--- src/rtl/irq_pkg.sv ---
// Shared types, constants and helpers for the interrupt/exception front-end.
package irq_pkg;

  typedef enum logic [1:0] {
    IDLE   = 2'd0,
    ENTER  = 2'd1,
    KERNEL = 2'd2
  } irq_state_t;

  localparam int         CAUSE_IRQ_BIT = 7;
  localparam logic [6:0] EXC_ILLEGAL   = 7'd0;

  // Index of the lowest set bit; 0 when the vector is empty.
  function automatic logic [6:0] lowest_set(input logic [31:0] vec);
    logic [6:0] idx;
    idx = '0;
    for (int i = 31; i >= 0; i--) begin
      if (vec[i]) idx = 7'(i);
    end
    return idx;
  endfunction

endpackage

--- src/rtl/irq_sync_edge.sv ---
// Two-flop synchroniser for one asynchronous level input, followed by a
// history flop that turns a synchronised low-to-high transition into a
// single-cycle pulse.
module irq_sync_edge (
  input  logic clk,
  input  logic reset,
  input  logic async_in,
  output logic rise
);

  logic sync1_d, sync1_q;
  logic sync2_d, sync2_q;
  logic hist_d,  hist_q;

  // Next values of the synchroniser chain.
  always_comb begin
    sync1_d = async_in;
    sync2_d = sync1_q;
    hist_d  = sync2_q;
  end

  // Synchroniser and history registers.
  // NOTE: non-blocking assignments in clocked blocks so every flop samples
  // the pre-edge value of its neighbour; blocking here would collapse the chain.
  always_ff @(posedge clk or posedge reset) begin
    if (reset) begin
      sync1_q <= 1'b0;
      sync2_q <= 1'b0;
      hist_q  <= 1'b0;
    end else begin
      sync1_q <= sync1_d;
      sync2_q <= sync2_d;
      hist_q  <= hist_d;
    end
  end

  assign rise = sync2_q & ~hist_q;

endmodule

--- src/rtl/interrupt_ctrl.sv ---
// Interrupt and exception front-end: synchronises peripheral lines, keeps a
// maskable pending register, arbitrates against illegal-instruction
// exceptions and records EPC/cause once per kernel visit.
module interrupt_ctrl
  import irq_pkg::*;
#(
  parameter int NUM_IRQ = 4,
  parameter int DATA_W  = 32
) (
  input  logic               clk,
  input  logic               reset,
  input  logic [NUM_IRQ-1:0] irq_src,
  input  logic               en_wr,
  input  logic [NUM_IRQ-1:0] en_wdata,
  input  logic               pend_clr,
  input  logic [NUM_IRQ-1:0] pend_clr_mask,
  input  logic               pc31,
  input  logic               instr_valid,
  input  logic               illegal,
  input  logic [DATA_W-1:0]  pc,
  output logic               irq,
  output logic [7:0]         cause,
  output logic [DATA_W-1:0]  epc,
  output logic [NUM_IRQ-1:0] pending,
  output logic [NUM_IRQ-1:0] enable,
  output logic               in_service
);

  logic [NUM_IRQ-1:0] rise;
  logic [NUM_IRQ-1:0] active;
  logic [NUM_IRQ-1:0] win_onehot;
  logic [31:0]        active_ext;
  logic [6:0]         win_idx;
  logic               irq_w;
  logic               int_take;
  logic               exc_take;

  logic [NUM_IRQ-1:0] pend_d, pend_q;
  logic [NUM_IRQ-1:0] en_d,   en_q;
  irq_state_t         state_d, state_q;
  logic [7:0]         cause_d, cause_q;
  logic [DATA_W-1:0]  epc_d,   epc_q;

  // One synchroniser/edge detector per source.
  for (genvar i = 0; i < NUM_IRQ; i++) begin : g_sync
    irq_sync_edge u_sync (
      .clk      (clk),
      .reset    (reset),
      .async_in (irq_src[i]),
      .rise     (rise[i])
    );
  end

  // Arbitration: lowest enabled pending source wins; interrupt beats exception.
  always_comb begin
    active     = pend_q & en_q;
    win_onehot = active & (-active);
    active_ext = '0;
    active_ext[NUM_IRQ-1:0] = active;
    win_idx    = lowest_set(active_ext);
    irq_w      = (state_q == IDLE) & ~pc31 & (|active);
    int_take   = irq_w & instr_valid;
    exc_take   = (state_q == IDLE) & ~irq_w & illegal & ~pc31 & instr_valid;
  end

  // Pending/enable update: clear, then new edges (set wins), then the taken
  // winner is retired, which overrides a same-cycle edge on that bit.
  // NOTE: every always_comb output starts from a default so no path leaves
  // it unassigned, which would otherwise infer a latch.
  always_comb begin
    en_d   = en_wr ? en_wdata : en_q;
    pend_d = pend_q;
    if (pend_clr) pend_d = pend_d & ~pend_clr_mask;
    pend_d = pend_d | rise;
    if (int_take) pend_d = pend_d & ~win_onehot;
  end

  // Kernel-visit state machine: one take per visit, exit on return to user PC.
  always_comb begin
    state_d = state_q;
    unique case (state_q)
      IDLE:    if (int_take || exc_take) state_d = ENTER;
      ENTER:   if (pc31)                 state_d = KERNEL;
      KERNEL:  if (!pc31)                state_d = IDLE;
      default:                           state_d = IDLE;
    endcase
  end

  // EPC/cause capture on a take; held otherwise.
  always_comb begin
    epc_d   = epc_q;
    cause_d = cause_q;
    if (int_take) begin
      epc_d   = pc;
      cause_d = '0;
      cause_d[CAUSE_IRQ_BIT]   = 1'b1;
      cause_d[6:0]             = win_idx;
    end else if (exc_take) begin
      epc_d   = pc;
      cause_d = {1'b0, EXC_ILLEGAL};
    end
  end

  // Architectural registers.
  always_ff @(posedge clk or posedge reset) begin
    if (reset) begin
      pend_q  <= '0;
      en_q    <= '0;
      state_q <= IDLE;
      cause_q <= '0;
      epc_q   <= '0;
    end else begin
      pend_q  <= pend_d;
      en_q    <= en_d;
      state_q <= state_d;
      cause_q <= cause_d;
      epc_q   <= epc_d;
    end
  end

  assign irq        = irq_w;
  assign cause      = cause_q;
  assign epc        = epc_q;
  assign pending    = pend_q;
  assign enable     = en_q;
  assign in_service = (state_q != IDLE);

endmodule

--- config.mk ---
export PLATFORM = ihp-sg13g2
export DESIGN_NAME = interrupt_ctrl
export DESIGN_NICKNAME = d
export VERILOG_FILES = /design/src/rtl/irq_pkg.sv /design/src/rtl/irq_sync_edge.sv /design/src/rtl/interrupt_ctrl.sv
export SDC_FILE = /design/constraint.sdc
export NUM_CORES = 1
export LEC_CHECK = 0
export BUFFER_PORTS_ARGS = -buffer_cell sg13g2_buf_4
export CORE_MARGIN = 25
export CORE_UTILIZATION = 30
export CTS_CLUSTER_DIAMETER = 200
export DETAILED_ROUTE_END_ITERATION = 6
export HOLD_SLACK_MARGIN = 0.06
export PLACE_DENSITY_LB_ADDON = 0.25
export SLEW_MARGIN = 20
export SYNTH_ARGS = -nofsm -noshare
export SYNTH_HDL_FRONTEND = slang
export SYNTH_SLANG_ARGS = --single-unit
export TNS_END_PERCENT = 10
--- constraint.sdc ---
create_clock -name clk -period 3.6 [get_ports clk]
set_input_delay 0.36 -clock clk [delete_from_list [all_inputs] [get_ports clk]]
set_output_delay 0.36 -clock clk [all_outputs]
set_load 0.1 [all_outputs]
--- ihp-sg13g2_excerpts/config.mk ---
# Excerpt of ihp-sg13g2/config.mk
# The design's config.mk overrides what is set with ?=.
export DONT_USE_CELLS += \
sg13g2_lgcp_1 \
sg13g2_sighold \
sg13g2_slgcp_1 \
sg13g2_dfrbp_2
export CORE_MARGIN ?= 17.5
export PLACE_DENSITY ?= 0.65
export MIN_ROUTING_LAYER    ?= Metal2
export MAX_ROUTING_LAYER    ?= Metal5
--- ihp-sg13g2_excerpts/tech.lef ---
# Excerpt of ihp-sg13g2/lef/sg13g2_tech.lef
LAYER Metal2
  TYPE ROUTING ;
  DIRECTION VERTICAL ;
  PITCH 0.48 ;
  WIDTH 0.20 ;
END Metal2
LAYER Metal3
  TYPE ROUTING ;
  DIRECTION HORIZONTAL ;
  PITCH 0.42 ;
  WIDTH 0.20 ;
END Metal3
LAYER Metal4
  TYPE ROUTING ;
  DIRECTION VERTICAL ;
  PITCH 0.48 ;
  WIDTH 0.20 ;
END Metal4
LAYER Metal5
  TYPE ROUTING ;
  DIRECTION HORIZONTAL ;
  PITCH 0.42 ;
  WIDTH 0.20 ;
END Metal5
# Excerpt of ihp-sg13g2/lef/sg13g2_stdcell.lef
SITE CoreSite
  CLASS CORE ;
  SIZE 0.48 BY 3.78 ;
END CoreSite
--- ihp-sg13g2_excerpts/setRC.tcl ---
# Excerpt of ihp-sg13g2/setRC.tcl
# kohm/um and pF/um, for estimates until the routed wires are extracted.
set_layer_rc -layer Metal2 -resistance 2.53519E-03 -capacitance 1.69121E-04
set_layer_rc -layer Metal3 -resistance 1.54329E-03 -capacitance 1.82832E-04
set_layer_rc -layer Metal4 -resistance 6.31424E-04 -capacitance 1.66454E-04
set_layer_rc -layer Metal5 -resistance 6.84051E-04 -capacitance 8.57431E-05
set_wire_rc -signal -resistance 2.07259E-03 -capacitance 1.73072E-04
set_wire_rc -clock -resistance 2.48603E-03 -capacitance 1.44812E-04
--- ihp-sg13g2_excerpts/cells.lib ---
/* An excerpt, not the whole library; the values are those that the flow read. Cells: for some kinds
   of gate, the type with the most total area after synthesis of run 1. It also covers part of the
   worst setup path after layout of run 1. Delay tables are given for some arcs of that path. The
   other tables are samples, cut to their first index points. Everything else is left out. */
/* ihp-sg13g2/lib/sg13g2_stdcell_typ_1p20V_25C.lib */
library (sg13g2_stdcell_typ_1p20V_25C) {
  delay_model : table_lookup;
  capacitive_load_unit (1,pf);
  leakage_power_unit : "1pW";
  time_unit : "1ns";
  voltage_unit : "1V";
  input_threshold_pct_fall : 50;
  input_threshold_pct_rise : 50;
  nom_temperature : 25;
  nom_voltage : 1.2;
  output_threshold_pct_fall : 50;
  output_threshold_pct_rise : 50;
  slew_lower_threshold_pct_fall : 20;
  slew_lower_threshold_pct_rise : 20;
  slew_upper_threshold_pct_fall : 80;
  slew_upper_threshold_pct_rise : 80;
  operating_conditions (sg13g2_stdcell_typ_1p20V_25C) {
    process : 1;
    temperature : 25;
    voltage : 1.2;
  }
  power_lut_template (POWER_7x7ds1) {
    variable_1 : input_transition_time;
    variable_2 : total_output_net_capacitance;
  }
  lu_table_template (TIMING_DELAY_7x7ds1) {
    variable_1 : input_net_transition;
    variable_2 : total_output_net_capacitance;
  }
  power_lut_template (passive_POWER_7x1ds1) {
    variable_1 : input_transition_time;
  }
  cell (sg13g2_a22oi_1) {
    area : 10.8486;
    cell_leakage_power : 138.865;
    pin (Y) {
      direction : "output";
      function : "!((A1*A2)+(B1*B2))";
      max_capacitance : 0.3;
    }
    pin (A1) {
      direction : "input";
      capacitance : 0.00310361;
      rise_capacitance : 0.00308057;
      fall_capacitance : 0.00312665;
    }
    pin (A2) {
      direction : "input";
      capacitance : 0.00309569;
      rise_capacitance : 0.00314706;
      fall_capacitance : 0.00304433;
    }
    pin (B1) {
      direction : "input";
      capacitance : 0.00303787;
      rise_capacitance : 0.00317505;
      fall_capacitance : 0.0029007;
    }
    pin (B2) {
      direction : "input";
      capacitance : 0.00301539;
      rise_capacitance : 0.00307879;
      fall_capacitance : 0.002952;
    }
  }
  cell (sg13g2_and2_1) {
    area : 9.072;
    pin (X) {
      direction : "output";
      function : "(A*B)";
      max_capacitance : 0.3;
      timing () {
        related_pin : "B";
        timing_sense : positive_unate;
        timing_type : combinational;
        cell_rise (TIMING_DELAY_7x7ds1) {
          index_1 ("0.0186, 0.0966, 0.174, 0.3294, 0.6408, 1.263, 2.5074");
          index_2 ("0.001, 0.0234, 0.039, 0.0648, 0.108, 0.18, 0.3");
          values ( \
            "0.0708644, 0.139707, 0.183297, 0.254913, 0.374553, 0.573992, 0.906072", \
            "0.101782, 0.171414, 0.21506, 0.286705, 0.406499, 0.60576, 0.938076", \
            "0.12286, 0.19369, 0.237393, 0.309169, 0.428788, 0.628273, 0.960245", \
            "0.153264, 0.226618, 0.270243, 0.341977, 0.461873, 0.661303, 0.993491", \
            "0.194895, 0.275986, 0.319144, 0.390797, 0.510158, 0.709518, 1.04161", \
            "0.249501, 0.343695, 0.388548, 0.460117, 0.57928, 0.778562, 1.11102", \
            "0.321032, 0.436225, 0.485923, 0.559083, 0.679413, 0.879465, 1.2122" \
          );
        }
      }
    }
    pin (A) {
      direction : "input";
      capacitance : 0.00254256;
      rise_capacitance : 0.00254437;
      fall_capacitance : 0.00254074;
    }
    pin (B) {
      direction : "input";
      capacitance : 0.00253612;
      rise_capacitance : 0.0025895;
      fall_capacitance : 0.00248274;
    }
  }
  cell (sg13g2_buf_16) {
    area : 45.36;
    cell_leakage_power : 1385.39;
    pin (X) {
      direction : "output";
      function : "A";
      max_capacitance : 4.8;
    }
    pin (A) {
      direction : "input";
      capacitance : 0.0170499;
      rise_capacitance : 0.0173358;
      fall_capacitance : 0.016764;
    }
  }
  cell (sg13g2_dfrbpq_1) {
    area : 48.9888;
    cell_leakage_power : 510.516;
    pin (Q) {
      direction : "output";
      function : "IQ";
      max_capacitance : 0.3;
      timing () {
        related_pin : "CLK";
        timing_sense : non_unate;
        timing_type : rising_edge;
        cell_fall (TIMING_DELAY_7x7ds1) {
          index_1 ("0.0186, 0.0966, 0.174, 0.3294, 0.6408, 1.263, 2.5074");
          index_2 ("0.001, 0.0234, 0.039, 0.0648, 0.108, 0.18, 0.3");
          values ( \
            "0.154285, 0.209118, 0.243731, 0.300859, 0.396453, 0.555453, 0.820278", \
            "0.191894, 0.246853, 0.281603, 0.338701, 0.434144, 0.593605, 0.857955", \
            "0.217177, 0.272107, 0.306819, 0.363899, 0.459339, 0.618299, 0.883161", \
            "0.253708, 0.308658, 0.343414, 0.400468, 0.495945, 0.654813, 0.919667", \
            "0.304544, 0.359502, 0.394272, 0.451322, 0.546755, 0.705678, 0.97054", \
            "0.373717, 0.428682, 0.463415, 0.520528, 0.615938, 0.774976, 1.03977", \
            "0.460282, 0.51517, 0.549932, 0.607023, 0.702482, 0.861511, 1.12629" \
          );
        }
      }
    }
    pin (CLK) {
      direction : "input";
      capacitance : 0.00276968;
      rise_capacitance : 0.00296935;
      fall_capacitance : 0.00253673;
      internal_power () {
        rise_power (passive_POWER_7x1ds1) {
          index_1 ("0.0186, 0.0966");
          values ( \
            "0.0110468, 0.0106605" \
          );
        }
      }
    }
    pin (D) {
      direction : "input";
      capacitance : 0.00141962;
      rise_capacitance : 0.00140953;
      fall_capacitance : 0.00142972;
    }
    pin (RESET_B) {
      direction : "input";
      capacitance : 0.00508666;
      rise_capacitance : 0.00509659;
      fall_capacitance : 0.00507838;
    }
    ff (IQ,IQN) {
      clear : "RESET_B'";
      clocked_on : "CLK";
      next_state : "D";
    }
  }
  cell (sg13g2_mux2_1) {
    area : 18.144;
    cell_leakage_power : 246.339;
    pin (X) {
      direction : "output";
      function : "(!S*A0)+(S*A1)";
      max_capacitance : 0.3;
      internal_power () {
        related_pin : "S";
        rise_power (POWER_7x7ds1) {
          index_1 ("0.0186, 0.0966");
          index_2 ("0.001, 0.0234, 0.039");
          values ( \
            "0.00907677, 0.00945737, 0.00948487", \
            "0.00898543, 0.00934673, 0.00940513" \
          );
        }
      }
    }
    pin (A0) {
      direction : "input";
      capacitance : 0.00278055;
      rise_capacitance : 0.00282301;
      fall_capacitance : 0.00273808;
    }
    pin (A1) {
      direction : "input";
      capacitance : 0.00288461;
      rise_capacitance : 0.0029269;
      fall_capacitance : 0.00284232;
    }
    pin (S) {
      direction : "input";
      capacitance : 0.00505031;
      rise_capacitance : 0.00509659;
      fall_capacitance : 0.00500403;
    }
  }
  cell (sg13g2_nor3_2) {
    area : 16.3296;
    pin (Y) {
      direction : "output";
      function : "!(A+B+C)";
      max_capacitance : 0.6;
      timing () {
        related_pin : "A";
        timing_sense : negative_unate;
        timing_type : combinational;
        cell_rise (TIMING_DELAY_7x7ds1) {
          index_1 ("0.0186, 0.0966, 0.174, 0.3294, 0.6408, 1.263, 2.5074");
          index_2 ("0.001, 0.0468, 0.078, 0.1296, 0.216, 0.36, 0.6");
          values ( \
            "0.0698204, 0.274513, 0.411829, 0.638429, 1.01783, 1.65016, 2.70379", \
            "0.0948904, 0.301871, 0.439684, 0.66699, 1.04692, 1.67923, 2.73304", \
            "0.109775, 0.323608, 0.461461, 0.688967, 1.06903, 1.70201, 2.75691", \
            "0.128533, 0.362803, 0.502901, 0.731004, 1.11134, 1.74478, 2.79978", \
            "0.149125, 0.428172, 0.57874, 0.814054, 1.19694, 1.83053, 2.88534", \
            "0.168562, 0.527175, 0.698296, 0.957682, 1.35908, 2.00138, 3.05584", \
            "0.199321, 0.666973, 0.881741, 1.18385, 1.63132, 2.31513, 3.39595" \
          );
        }
      }
    }
    pin (A) {
      direction : "input";
      capacitance : 0.00575969;
      rise_capacitance : 0.00569391;
      fall_capacitance : 0.00582547;
    }
    pin (B) {
      direction : "input";
      capacitance : 0.0057518;
      rise_capacitance : 0.00575015;
      fall_capacitance : 0.00575344;
    }
    pin (C) {
      direction : "input";
      capacitance : 0.00557185;
      rise_capacitance : 0.00574315;
      fall_capacitance : 0.00540054;
    }
  }
}
# After elaboration in Yosys (flattened, before gate mapping)
# Cells that the tools add are included.
[word_totals]
wordCells = 67
inputBits = 51
register_bits = 62
output_inout_bits = 50
[classes]
n_reduce_logical = 6
addsub = 1
muxes = 14
n_eq_ne = 5
bitwise = 24
[ops]
columns = ["operator", "count"]
rows = [
  ["$mux W32", 2],
  ["$mux W7", 3],
  ["$and A4 B4 Y4", 4],
  ["$mux W8", 2],
  ["$and A1 B1 Y1", 11],
  ["$mux W2", 4],
  ["$mux W4", 2],
  ["$not A4 Y4", 2],
  ["$not A1 Y1", 6],
  ["$pmux W2 S3", 1],
  ["$ne A2 B2 Y1 const B", 2],
  ["$neg A4 Y4", 1],
  ["$or A4 B4 Y4", 1],
  ["$reduce_bool A2 Y1", 2],
  ["$reduce_or A4 Y1", 1],
  ["$reduce_and A3 Y1", 1],
  ["$eq A2 B1 Y1 const B", 1],
  ["$eq A2 B2 Y1 const B", 1],
  ["$logic_not A2 Y1", 1],
  ["$ne A2 B1 Y1 const B", 1],
  ["$logic_or A1 B1 Y1", 1],
]

# Logic depth before layout (Yosys ltp)
# Gate-level depths: netlist of run 1.
[depth]
depth_word = 11
ltp_mapped = 7
depth_no_buf = 4

# Modules after synthesis
# From an unflattened synthesis of run 1, not the netlist that was laid out.
[unflattened]
cells_unflattened = 155
hier_area_um2 = 4133.1
[modules_own_cells]
columns = ["mod", "area_per_inst_um2", "instances", "cells_each", "seq_area_each_um2"]
rows = [
  ["interrupt_ctrl", 3472.7, 1, 135, 2204.5],
  ["irq_sync_edge", 165.1, 4, 5, 147.0],
]

# Worst setup path before layout of run 1
# OpenSTA, ideal clock, no wires.
[synth_path]
kind = "reg2out"
start = "register pend_q[0] (netlist: pending[0])"
end = "output irq"
path_buffers = 0
t_arrival_ps = 1452
required_time_ps = 3240
slack_ps = 1788
stages_incl_launch_ff = 4
cell_sequence = "dfrbpq_1 -> a22oi_1 -> and2_1 -> nor2b_1"
[synth_via]
elab_chain_len = 3
[synth_rtl]
columns = ["item", "line_no", "rtl"]
rows = [
  ["from (decl)", "interrupt_ctrl.sv:38", "logic [NUM_IRQ-1:0] pend_d, pend_q;"],
  ["from (signal assigned)", "interrupt_ctrl.sv:113", "pend_q <= pend_d;"],
  ["$and A4 B4 Y4", "interrupt_ctrl.sv:56", "active = pend_q & en_q;"],
  ["$reduce_or A4 Y1", "interrupt_ctrl.sv:61", "irq_w = (state_q == IDLE) & ~pc31 & (|active);"],
  ["$and A1 B1 Y1", "interrupt_ctrl.sv:61", ""],
  ["to (decl)", "interrupt_ctrl.sv:21", "output logic irq,"],
]
# Every way passes these cells.

# Worst setup path after layout of run 1
[layout_path]
start = "register state_q[1]"
end = "register epc_q[6] (netlist: epc[6])"
[layout_via]
elab_chain_len = 9
word_cells_on_any_way = 11
cone_classes = "mux: 1; bitwise: 8; reduce/logical: 2"
[layout_rtl]
columns = ["item", "line_no", "rtl"]
rows = [
  ["from (decl)", "interrupt_ctrl.sv:40", "irq_state_t state_d, state_q;"],
  ["from (signal assigned)", "interrupt_ctrl.sv:115", "state_q <= state_d;"],
  ["$logic_not A2 Y1 (*)", "interrupt_ctrl.sv:61, interrupt_ctrl.sv:63", ""],
  ["$and A1 B1 Y1 (2 in a row)", "interrupt_ctrl.sv:61", ""],
  ["$not A1 Y1", "interrupt_ctrl.sv:63", "exc_take = (state_q == IDLE) & ~irq_w & illegal & ~pc31 & instr_valid;"],
  ["$and A1 B1 Y1 (4 in a row)", "interrupt_ctrl.sv:63", ""],
  ["$reduce_bool A2 Y1 (no line)", "n/a", ""],
  ["to (signal assigned)", "interrupt_ctrl.sv:117", "epc_q <= epc_d;"],
  ["to (decl)", "interrupt_ctrl.sv:42", "logic [DATA_W-1:0] epc_d, epc_q;"],
]
# Mark *: on every way between the ends. The rest lies on a longest branch, timed or not.
# A chain may end at the register's enable or synchronous reset.

# The excerpt's cells in the synthesized netlist of run 1
[synth_cells_by_type]
columns = ["cell_type", "count", "total_area_um2"]
rows = [
  ["dfrbpq_1", 57, 2792.4],
  ["mux2_1", 32, 580.6],
  ["buf_16", 3, 136.1],
  ["a22oi_1", 7, 75.9],
  ["and2_1", 6, 54.4],
  ["nor3_2", 1, 16.3],
  ["other types (16)", 47, 446.3],
  ["total", 153, 4102.1],
]

# Worst setup path after layout of run 1, arc by arc
# With extracted wires. A load is pins plus wire; the timer also models wire resistance, so a delay can differ from the table's value at that load.
[layout_launch]
kind = "reg2reg"
launch_clk_at_ns = 0.3247
[layout_path_arcs]
columns = ["cell_type", "arc", "edge_in_out", "input_wire_delay_ns", "in_slew_ns", "load_pF", "cell_delay_ns"]
rows = [
  ["dfrbpq_1", "CLK to Q", "rise to fall", 0.0000, 0.0298, 0.0193, 0.2045],
  ["nor3_2", "A to Y", "fall to rise", 0.0000, 0.0669, 0.0104, 0.1276],
  ["and2_1", "B to X", "rise to rise", 0.0001, 0.1032, 0.0351, 0.2058],
  ["and2_1", "B to X", "rise to rise", 0.0005, 0.1497, 0.0301, 0.2053],
  ["buf_1", "A to X", "rise to rise", 0.0004, 0.1302, 0.0495, 0.2307],
  ["buf_1", "A to X", "rise to rise", 0.0009, 0.2064, 0.0471, 0.2429],
  ["buf_1", "A to X", "rise to rise", 0.0004, 0.1971, 0.0430, 0.2297],
  ["mux2_1", "S to X", "rise to fall", 0.0008, 0.1805, 0.0035, 0.2020],
]
[layout_path_end]
t_arrival_ns = 1.9765
required_time_ns = 3.8078
slack_ns = 1.8313

==> flow_metrics.tcl, run 1 <==
set metrics [dict create \
    arrival_ns 1.98 \
    fp.dieArea_mm2 0.02787 \
    synth_cells 153 \
    grt_max_degree 17 \
    grt_pass1_wl_mm 13.11 \
    cts_setup_buffers 0 \
    drv_fanout 1 \
    antenna_found_initial 0 \
    clockBufferDepth 2 \
    finalNetCount 324 \
    synth_top_area_share_pct 68.07 \
    power_density_mw_per_mm2 443.0 \
    setup_ws_ns 1.831 \
    h-tree-depth 4 \
    area_growth_pct 41.93 \
    preCtsSetupSlack_ns 1.581 \
    placed_area_mm2 0.005392 \
    fillCellCount 774 \
    route.metal4.wl_um 56 \
    skew_ns 0.002678 \
    ant_nets 0 \
    syn_avg_cell_area_um2 26.81 \
    yosysWarnings 1 \
    cts_root_buf "buf_4" \
    wl_mm 8.907 \
    violations "max-fanout violations" \
    post-dp-hpwl_mm 7.452 \
    final_cells 278 \
    yosys.area.top_type "dfrbpq_1" \
    hold_buffers 0 \
    max_freq_mhz 565.4 \
    synth_area_mm2 0.004102 \
    routedWlPerCell_um 32.04 \
    route.metal3.wl_mm 3.821 \
    num_vias 1480 \
    fin_tns_setup_ns 0 \
    clkSlewWorstSetupHoldPaths_ns 0.03 \
    place_inst 254 \
    ir_drop_v 0.004690 \
    layout-drive-gt1-share_pct 42.09 \
    drtPass1Iterations 4 \
    wl_metal2_mm 5.029 \
    viasPerCell 5.324 \
    path_class "reg -> reg" \
    regArea_mm2 0.002792 \
    ioPinCount 101 \
    die_h_um 166.9 \
    seq_area_frac_synth_pct 68.07 \
    cts_resized 0 \
    rows 30 \
    floorplan.initialDensity_pct 31.14 \
    drcViolationCount 0 \
    hold_path_class "in -> reg" \
    cts_sinks 57 \
    multi_input_area_mm2 0.001060 \
    ys_types 22 \
    cts_inserted_buffers 17 \
    finalCritPeriodShare_pct 49.13 \
    ys_ff_latch 57 \
    grt_overflow 0 \
    final_hold_viol_count 0 \
    setup_viol 0 \
    utilization_pct 44.20 \
    core_mm2 0.01317 \
    worstMarginPinSlew_ns 0.2383 \
    holdPathStages 1 \
    grt_pass1_vias 1704 \
    worstPathMaxFanout 8 \
    rsz0062_at_grt "no" \
    gp_congestion 0.5276 \
    rr_worst_depth 7 \
    p_total_mw 2.579 \
    critPathLaunchType "register" \
    port_buffers 95 \
    dieWidth_um 166.9 \
    cts_tree "done" \
    maxCapViolCount 0 \
    report.final.slew_viol_count 0 \
    min_period_ns 1.769 \
    whs_ns 0.1193 \
    postLayoutCellArea_mm2 0.005822 \
    tap_cells 0 \
    power.leakage_nw 506.7 \
    outcome "finished, violations left" \
    worst_slew_margin_rel_pct 90.50 \
    required_ns 3.81 \
    insertion_delay_ns 0.33 \
    n_antenna_cell 0 \
    drt_iter0_drc 62 \
    synth_area_leaders "dfrbpq_1 68%, mux2_1 14%, buf_16 3.3%" \
    end_kind "register" \
    track_usage_pct 4.483 \
]
## metal layers
| layer | up-vias | global-route usage (%) | share of wire (%) |
|---|---|---|---|
| Metal2 | 657 | 11.42 | 56 |
| Metal3 | 8 | 6.996 | 43 |
| Metal4 | 0 | 0 | 0.63 |
| Metal1 | 815 | - | - |
| Metal5 | - | 0 | 0 |
## worst paths after layout
path / slack (ns) / start / end
min in group asynchronous: 0.35 / reset / g_sync[3].u_sync.sync1_q$_DFF_PP0_
max: 1.83 / state_q[1]$_DFFE_PP0P_ / epc[6]$_DFFE_PP0P_
min reg2reg: 0.19 / g_sync[3].u_sync.sync1_q$_DFF_PP0_ / g_sync[3].u_sync.hist_d$_DFF_PP0_
max in group asynchronous: 2.58 / reset / state_q[1]$_DFFE_PP0P_
max reg2reg: 1.83 / state_q[1]$_DFFE_PP0P_ / epc[6]$_DFFE_PP0P_
min: 0.12 / irq_src[1] / g_sync[1].u_sync.sync1_q$_DFF_PP0_
## state kept, by name, indices dropped and copies added, names as in the netlist
| name | flops |
|---|---|
| cause | 3 |
| enable | 4 |
| epc | 32 |
| g_sync.u_sync.hist_d | 4 |
| g_sync.u_sync.hist_q | 4 |
| g_sync.u_sync.sync1_q | 4 |
| pending | 4 |
| state_q | 2 |
## kinds of logic after synthesis
group,Yosys count,synth area share [%]
mux,36,16.10
compound gates,16,3.842
simple gates,25,5.529
other cells,1,0.1769
buf+inv,17,5.927
flops,57,68.07
xor+xnor,1,0.3538
## Yosys cell counts
cell / count
dfrbpq_1: 57
mux2_1: 32
a22oi_1: 7
inv_1: 7
nand2_1: 7
and2_1: 6
a21oi_1: 5
buf_1: 5
mux2_2: 4
nor2b_1: 4
o21ai_1: 4
buf_16: 3
nand3_1: 3
buf_2: 1
buf_8: 1
nand3b_1: 1
nand4_1: 1
nor3_1: 1
nor3_2: 1
or2_1: 1
tielo: 1
xor2_1: 1
## critical path: stages (launching register included)
cell,delay (ns)
dfrbpq_1,0.20
nor3_2,0.13
and2_1,0.21
and2_1,0.21
buf_1,0.23
buf_1,0.24
buf_1,0.23
mux2_1,0.20
## area by class of cell
type | count | area share [%]
Timing Repair Buffer | 107 | 25.18
Clock buffer | 17 | 6.731
Sequential cell | 57 | 47.96
Clock inverter | 7 | 0.6544
Inverter | 7 | 0.6544
Tie cell | 5 | 0.6232
Multi-Input combinational cell | 78 | 18.20
## where the power goes
group | internal (mW) | switching (mW)
registers | 1.06 | 0.0641
clock network | 0.340 | 0.182
logic | 0.271 | 0.662
total | 1.67 | 0.908
## layout by cell type, fill, tap and decap left out, types with 5 or more instances in the layout
master    synthesis  routed
buf_4             0      96
dfrbpq_1         57      57
mux2_1           32      32
buf_8             1      16
inv_1             7      14
buf_1             5      12
a22oi_1           7       7
nand2_1           7       7
and2_1            6       6
a21oi_1           5       5
tielo             1       5
(Power assumes the default switching activity.)
==> inputs of run 2 (changes only) <==
Clock period 3.6 ns to 1.81 ns, I/O delays scaled along.
==> run 2 against run 1 <==
The flow still finishes with violations (max-fanout violations). Setup slack worse by 1.5 ns. Power grew 100%. Critical path depth rose by 1. Utilization grew 5.7 points. Final area grew 13%. Register-to-register slack got worse by 1.4 ns. Hold slack got worse by 0.022 ns. Highest routed layer unchanged.
==> flow_metrics.tcl, run 2 (synthesis results as in run 1) <==
set metrics [dict create \
    outcome "finished, violations left" \
    violations "max-fanout violations" \
    hold_path_class "in -> reg" \
    core_mm2 0.01317 \
    cts_tree "done" \
    finalCritPeriodShare_pct 82.61 \
    regArea_mm2 0.002792 \
    area_growth_pct 60.11 \
    rsz0062_at_grt "no" \
    drcViolationCount 0 \
    fillCellCount 715 \
    clkSlewWorstSetupHoldPaths_ns 0.03 \
    ioPinCount 101 \
    power.leakage_nw 478.9 \
    cts_resized 0 \
    gp_congestion 0.5382 \
    insertion_delay_ns 0.33 \
    port_buffers 95 \
    setup_viol 0 \
    skew_ns 0.002306 \
    grt_pass1_vias 1956 \
    mostFrequentLayoutCell "buf_4" \
    post-dp-hpwl_mm 7.607 \
    n_antenna_cell 0 \
    required_ns 2.02 \
    drtPass1Iterations 4 \
    final_cell_mix "96 x buf_4, 57 x dfrbpq_1, 44 x dlygate4sd3_1" \
    power_density_mw_per_mm2 791.0 \
    grt_pass1_wl_mm 14.75 \
    end_kind "register" \
    cts_root_buf "buf_4" \
    grt_overflow 0 \
    track_usage_pct 4.921 \
    max_freq_mhz 668.8 \
    num_vias 1671 \
    viasPerCell 5.142 \
    dieWidth_um 166.9 \
    die_h_um 166.9 \
    worstMarginPinSlew_ns 0.2260 \
    rows 30 \
    cts_inserted_buffers 17 \
    antenna_found_initial 0 \
    arrival_ns 1.70 \
    largest_reg_flops 32 \
    ir_drop_v 0.01099 \
    worstPathMaxFanout 8 \
    utilization_pct 49.86 \
    grt_max_degree 17 \
    finalNetCount 371 \
    maxCapViolCount 0 \
    worst_slew_margin_rel_pct 90.99 \
    h-tree-depth 4 \
    drv_fanout 1 \
    report.final.slew_viol_count 0 \
    ant_nets 0 \
    routedWlPerCell_um 29.42 \
    clockBufferDepth 2 \
    critPathLaunchType "input pin" \
    drt_iter0_drc 53 \
    tap_cells 0 \
    min_period_ns 1.495 \
    fin_tns_setup_ns 0 \
    wl_mm 9.560 \
    floorplan.initialDensity_pct 31.14 \
    cts_sinks 57 \
    fp.dieArea_mm2 0.02787 \
    final_hold_viol_count 0 \
    layout-drive-gt1-share_pct 36.92 \
    path_class "in -> reg" \
    multi_input_area_mm2 0.001060 \
]
run 2: final timing paths:
kind | endpoint | slack [ns] | from | cells after the start
worst max-delay path | epc[14]$_DFFE_PP0P_ | 0.31 | pc31 | 8
worst min-delay path | pending[1]$_DFF_PP0_ | 0.1 | pend_clr_mask[1] | 4
worst max register to register | epc[14]$_DFFE_PP0P_ | 0.39 | state_q[1]$_DFFE_PP0P_ | 6
worst min register to register | g_sync[3].u_sync.hist_d$_DFF_PP0_ | 0.19 | g_sync[3].u_sync.sync1_q$_DFF_PP0_ | 0
max in group asynchronous | epc[15]$_DFFE_PP0P_ | 1.14 | reset | 4
min in group asynchronous | epc[23]$_DFFE_PP0P_ | 0.21 | reset | 2
run 2: through the flow:
| step | setup slack [ns] | hold WS [ns] | cells | power (mW) | instance area, um^2 |
|---|---|---|---|---|---|
| final | 0.3148 | 0.09759 | 325 | 5.195 | 6568 |
| after global routing | 0.2172 | 0.09935 | 325 | 5.387 | 6568 |
| after CTS | 0.3093 | 0.06521 | 324 | 5.243 | 6552 |
| after detailed placement | 0.3687 | 0.1861 | 257 | 4.132 | 5420 |
| after global placement | 0.4006 | 0.1843 | 257 | 4.126 | 5420 |
| after floorplan | 0.1769 | 0.1836 | 157 | 3.594 | 4131 |
run 2: area by class of cell:
type	count	area share [%]
clock inverters	7	0.5801
multi-input cells	78	16.13
flip-flops and latches	57	42.51
repair buffers	154	33.67
clock buffers	17	5.967
inverters	7	0.5801
tie cells	5	0.5525
run 2: timing repair:
item,4_1_cts,5_1_grt
hold endpoints to repair,43,2
hold buffers,43,1
setup buffers,0,0
run 2: worst max-delay path, stage by stage:
cell and delay [ns]:
dlygate4sd3_1 0.36, buf_4 0.09, nor3_2 0.12, and2_1 0.21, and2_1 0.23, buf_2 0.16
buf_1 0.17, mux2_1 0.19
run 2: per-layer routing:
layer | vias to the layer above | global-route usage [%] | routed length, um
Metal5 | - | 0 | 0
Metal4 | 0 | 0 | 26
Metal3 | 8 | 7.255 | 3912
Metal2 | 753 | 13.09 | 5620
Metal1 | 910 | - | -
run 2: power breakdown:
| group | switching [mW] | internal [mW] |
|---|---|---|
| Clock | 0.359 | 0.675 |
| Sequential | 0.128 | 2.11 |
| Combinational | 1.33 | 0.593 |
| Total | 1.82 | 3.38 |
==> inputs of run 3 (changes only) <==
Settings changed: ABC_AREA set to 1.
Clock period 1.81 ns to 1.3 ns, I/O delays scaled along.
==> run 3 against run 2 <==
The run still ends with max-fanout violations unresolved. Sequential power increased by 52%. Sequential share of layout area fell by 2.2 points. Area after synthesis is 4.6% higher. Flip-flop and latch count is the same. Final area rose by 5.5%. Die area increased by 3.2%. Non-clock buffer count grew 12. Highest routed layer unchanged.
==> flow_metrics.tcl, run 3 <==
set metrics [dict create \
    layout-drive-gt1-share_pct 32.05 \
    worstMarginPinSlew_ns 0.2534 \
    finalCritPeriodShare_pct 91.63 \
    power_density_mw_per_mm2 1230 \
    cts_tree "done" \
    drcViolationCount 0 \
    yosys_most_used_dff "dfrbpq_1" \
    synth_most_common_cell "dfrbpq_1" \
    multi_input_area_um2 988.9 \
    routedWlPerCell_um 23.10 \
    synth_common_cells "57 x dfrbpq_1, 43 x nand2_1, 42 x inv_1" \
    final_cell_mix "96 x buf_4, 56 x dfrbpq_1, 48 x inv_1" \
    worst-r2r-setup-slack_ns 0.18 \
    n_antenna_cell 0 \
    synth_top_area_share_pct 65.05 \
    rsz0062_at_grt "no" \
    syn_avg_cell_area_um2 19.00 \
    max_freq_mhz 839.5 \
    port_buffers 95 \
    num_vias 1920 \
    ir_drop_v 0.01758 \
    arrival_ns 1.38 \
    core_mm2 0.01395 \
    clockBufferDepth 2 \
    floorplan.initialDensity_pct 30.78 \
    largest_reg_flops 32 \
    critPathLaunchType "input pin" \
    fillCellCount 788 \
    violations "max-fanout violations" \
    dieWidth_um 169.6 \
    viasPerCell 4.627 \
    setup_viol 0 \
    grt_max_degree 17 \
    required_ns 1.49 \
    outcome "finished, violations left" \
    drtPass1Iterations 4 \
    whs_ns 0.08784 \
    drt_iter0_drc 57 \
    skew_ns 0.004012 \
    report.final.slew_viol_count 0 \
    path_class "in -> reg" \
    ys_types 18 \
    rows 31 \
    ant_nets 0 \
    die_h_um 169.6 \
    track_usage_pct 4.752 \
    cts_resized 0 \
    mostFrequentLayoutCell "buf_4" \
    power.leakage_nw 506.0 \
    regArea_mm2 0.002794 \
    insertion_delay_ns 0.33 \
    worst_slew_margin_rel_pct 89.90 \
    fp.dieArea_mm2 0.02877 \
    synth_area_mm2 0.004293 \
    yosysWarnings 1 \
    synth_area_leaders "dfrbpq_1 65%, o21ai_1 7.8%, nand2_1 7.3%" \
    cts_inserted_buffers 17 \
    worstPathMaxFanout 8 \
    grt_overflow 0 \
    h-tree-depth 4 \
    wl_mm 9.588 \
    cts_root_buf "buf_4" \
    area_growth_pct 61.45 \
    clkSlewWorstSetupHoldPaths_ns 0.03 \
    cts_sinks 57 \
    drv_fanout 1 \
    grt_pass1_vias 2197 \
    seq_area_frac_synth_pct 65.05 \
    yosys.area.top_type "dfrbpq_1" \
    synth_cells 226 \
    utilization_pct 49.69 \
    maxCapViolCount 0 \
    tap_cells 0 \
    finalNetCount 453 \
    final_hold_viol_count 0 \
    min_period_ns 1.191 \
    post-dp-hpwl_mm 7.599 \
    ys_ff_latch 57 \
    hold_path_class "in -> async" \
    cts_setup_buffers 0 \
    end_kind "register" \
    ioPinCount 101 \
    antenna_found_initial 0 \
    gp_congestion 0.5337 \
    grt_pass1_wl_mm 14.54 \
]
==> run 3: cell types whose count changed in the layout (fill, tap and decap cells not counted), sizes merged, moves of 3 or more <==
cell	change
nand2b	+4
mux2	-32
nand2	+42
o21ai	+33
buf	+17
inv	+37
a22oi	-4
nor2b	-4
nor2	+4
and2	-6
dlygate4sd3	+3
==> run 3: cells by family (layout without fill, tap and decap cells) <==
logic type      after synthesis  after routing  share of synthesized area, %
buf+inv                      57            242                         11.92
simple gates                 62             62                         11.54
mux                           4              4                         1.691
flops                        57             57                         65.05
compound gates               45             45                         9.634
other cells                   1              5                        0.1691
==> run 3: repair_timing <==
action	CTS	global route
hold buffers	47	0
hold endpoints to repair	42	0
endpoints found under the setup margin	0	0
==> run 3: worst max-delay path, cell delays in order <==
cell and delay, ns:
dlygate4sd3_1 0.38, buf_4 0.09, nor2_2 0.05, nand3_1 0.12
inv_2 0.09, nand2_2 0.17, buf_8 0.13, buf_2 0.11
o21ai_1 0.11
==> run 3: path summary, 6_finish.rpt <==
check,startpoint,to,cells past startpoint
setup reg to reg,state_q[1]$_DFFE_PP0P_,epc[24]$_DFFE_PP0P_,7
min in group clk,instr_valid,pending[1]$_DFF_PP0_,4
setup / recovery,pc31,epc[24]$_DFFE_PP0P_,9
hold / removal,reset,enable[1]$_DFFE_PP0P_,2
hold reg to reg,g_sync[0].u_sync.sync1_q$_DFF_PP0_,g_sync[0].u_sync.hist_d$_DFF_PP0_,0
max in group asynchronous,reset,epc[21]$_DFFE_PP0P_,4
==> run 3: metrics by stage <==
step                      instance area, um^2  cells  worst slack, ns  total power [mW]  setup TNS (ns)
after CTS                                6931    415          0.08740             8.620               0
after global routing                     6931    415          0.02446             8.869               0
after detailed placement                 5675    336           0.1799             6.955               0
final                                    6931    415           0.1088             8.526               0
after global placement                   5675    336           0.2330             6.927               0
after floorplan                          4333    230          -0.1765             5.979         -0.1765
==> run 3: metal layers <==
layer | global-route usage [%] | wire length [um] | vias up
Metal5 | 0 | 0 | -
Metal4 | 0 | 16 | 0
Metal3 | 7.440 | 4096 | 4
Metal2 | 12.08 | 5476 | 809
Metal1 | - | - | 1107
==> run 3: final cells by class <==
cell class                      instances  share of cell area [%]
Sequential cell                        57                   40.31
Tie cell                                5                  0.5236
Clock buffer                           25                   6.492
Timing Repair Buffer                  166                   34.32
Clock inverter                          7                  0.5497
Multi-Input combinational cell        111                   14.27
Inverter                               44                   3.534
==> run 3: report_power, final <==
group	internal, mW	switching, mW
Combinational	0.981	2.60
Sequential	3.18	0.223
Clock	1.01	0.530
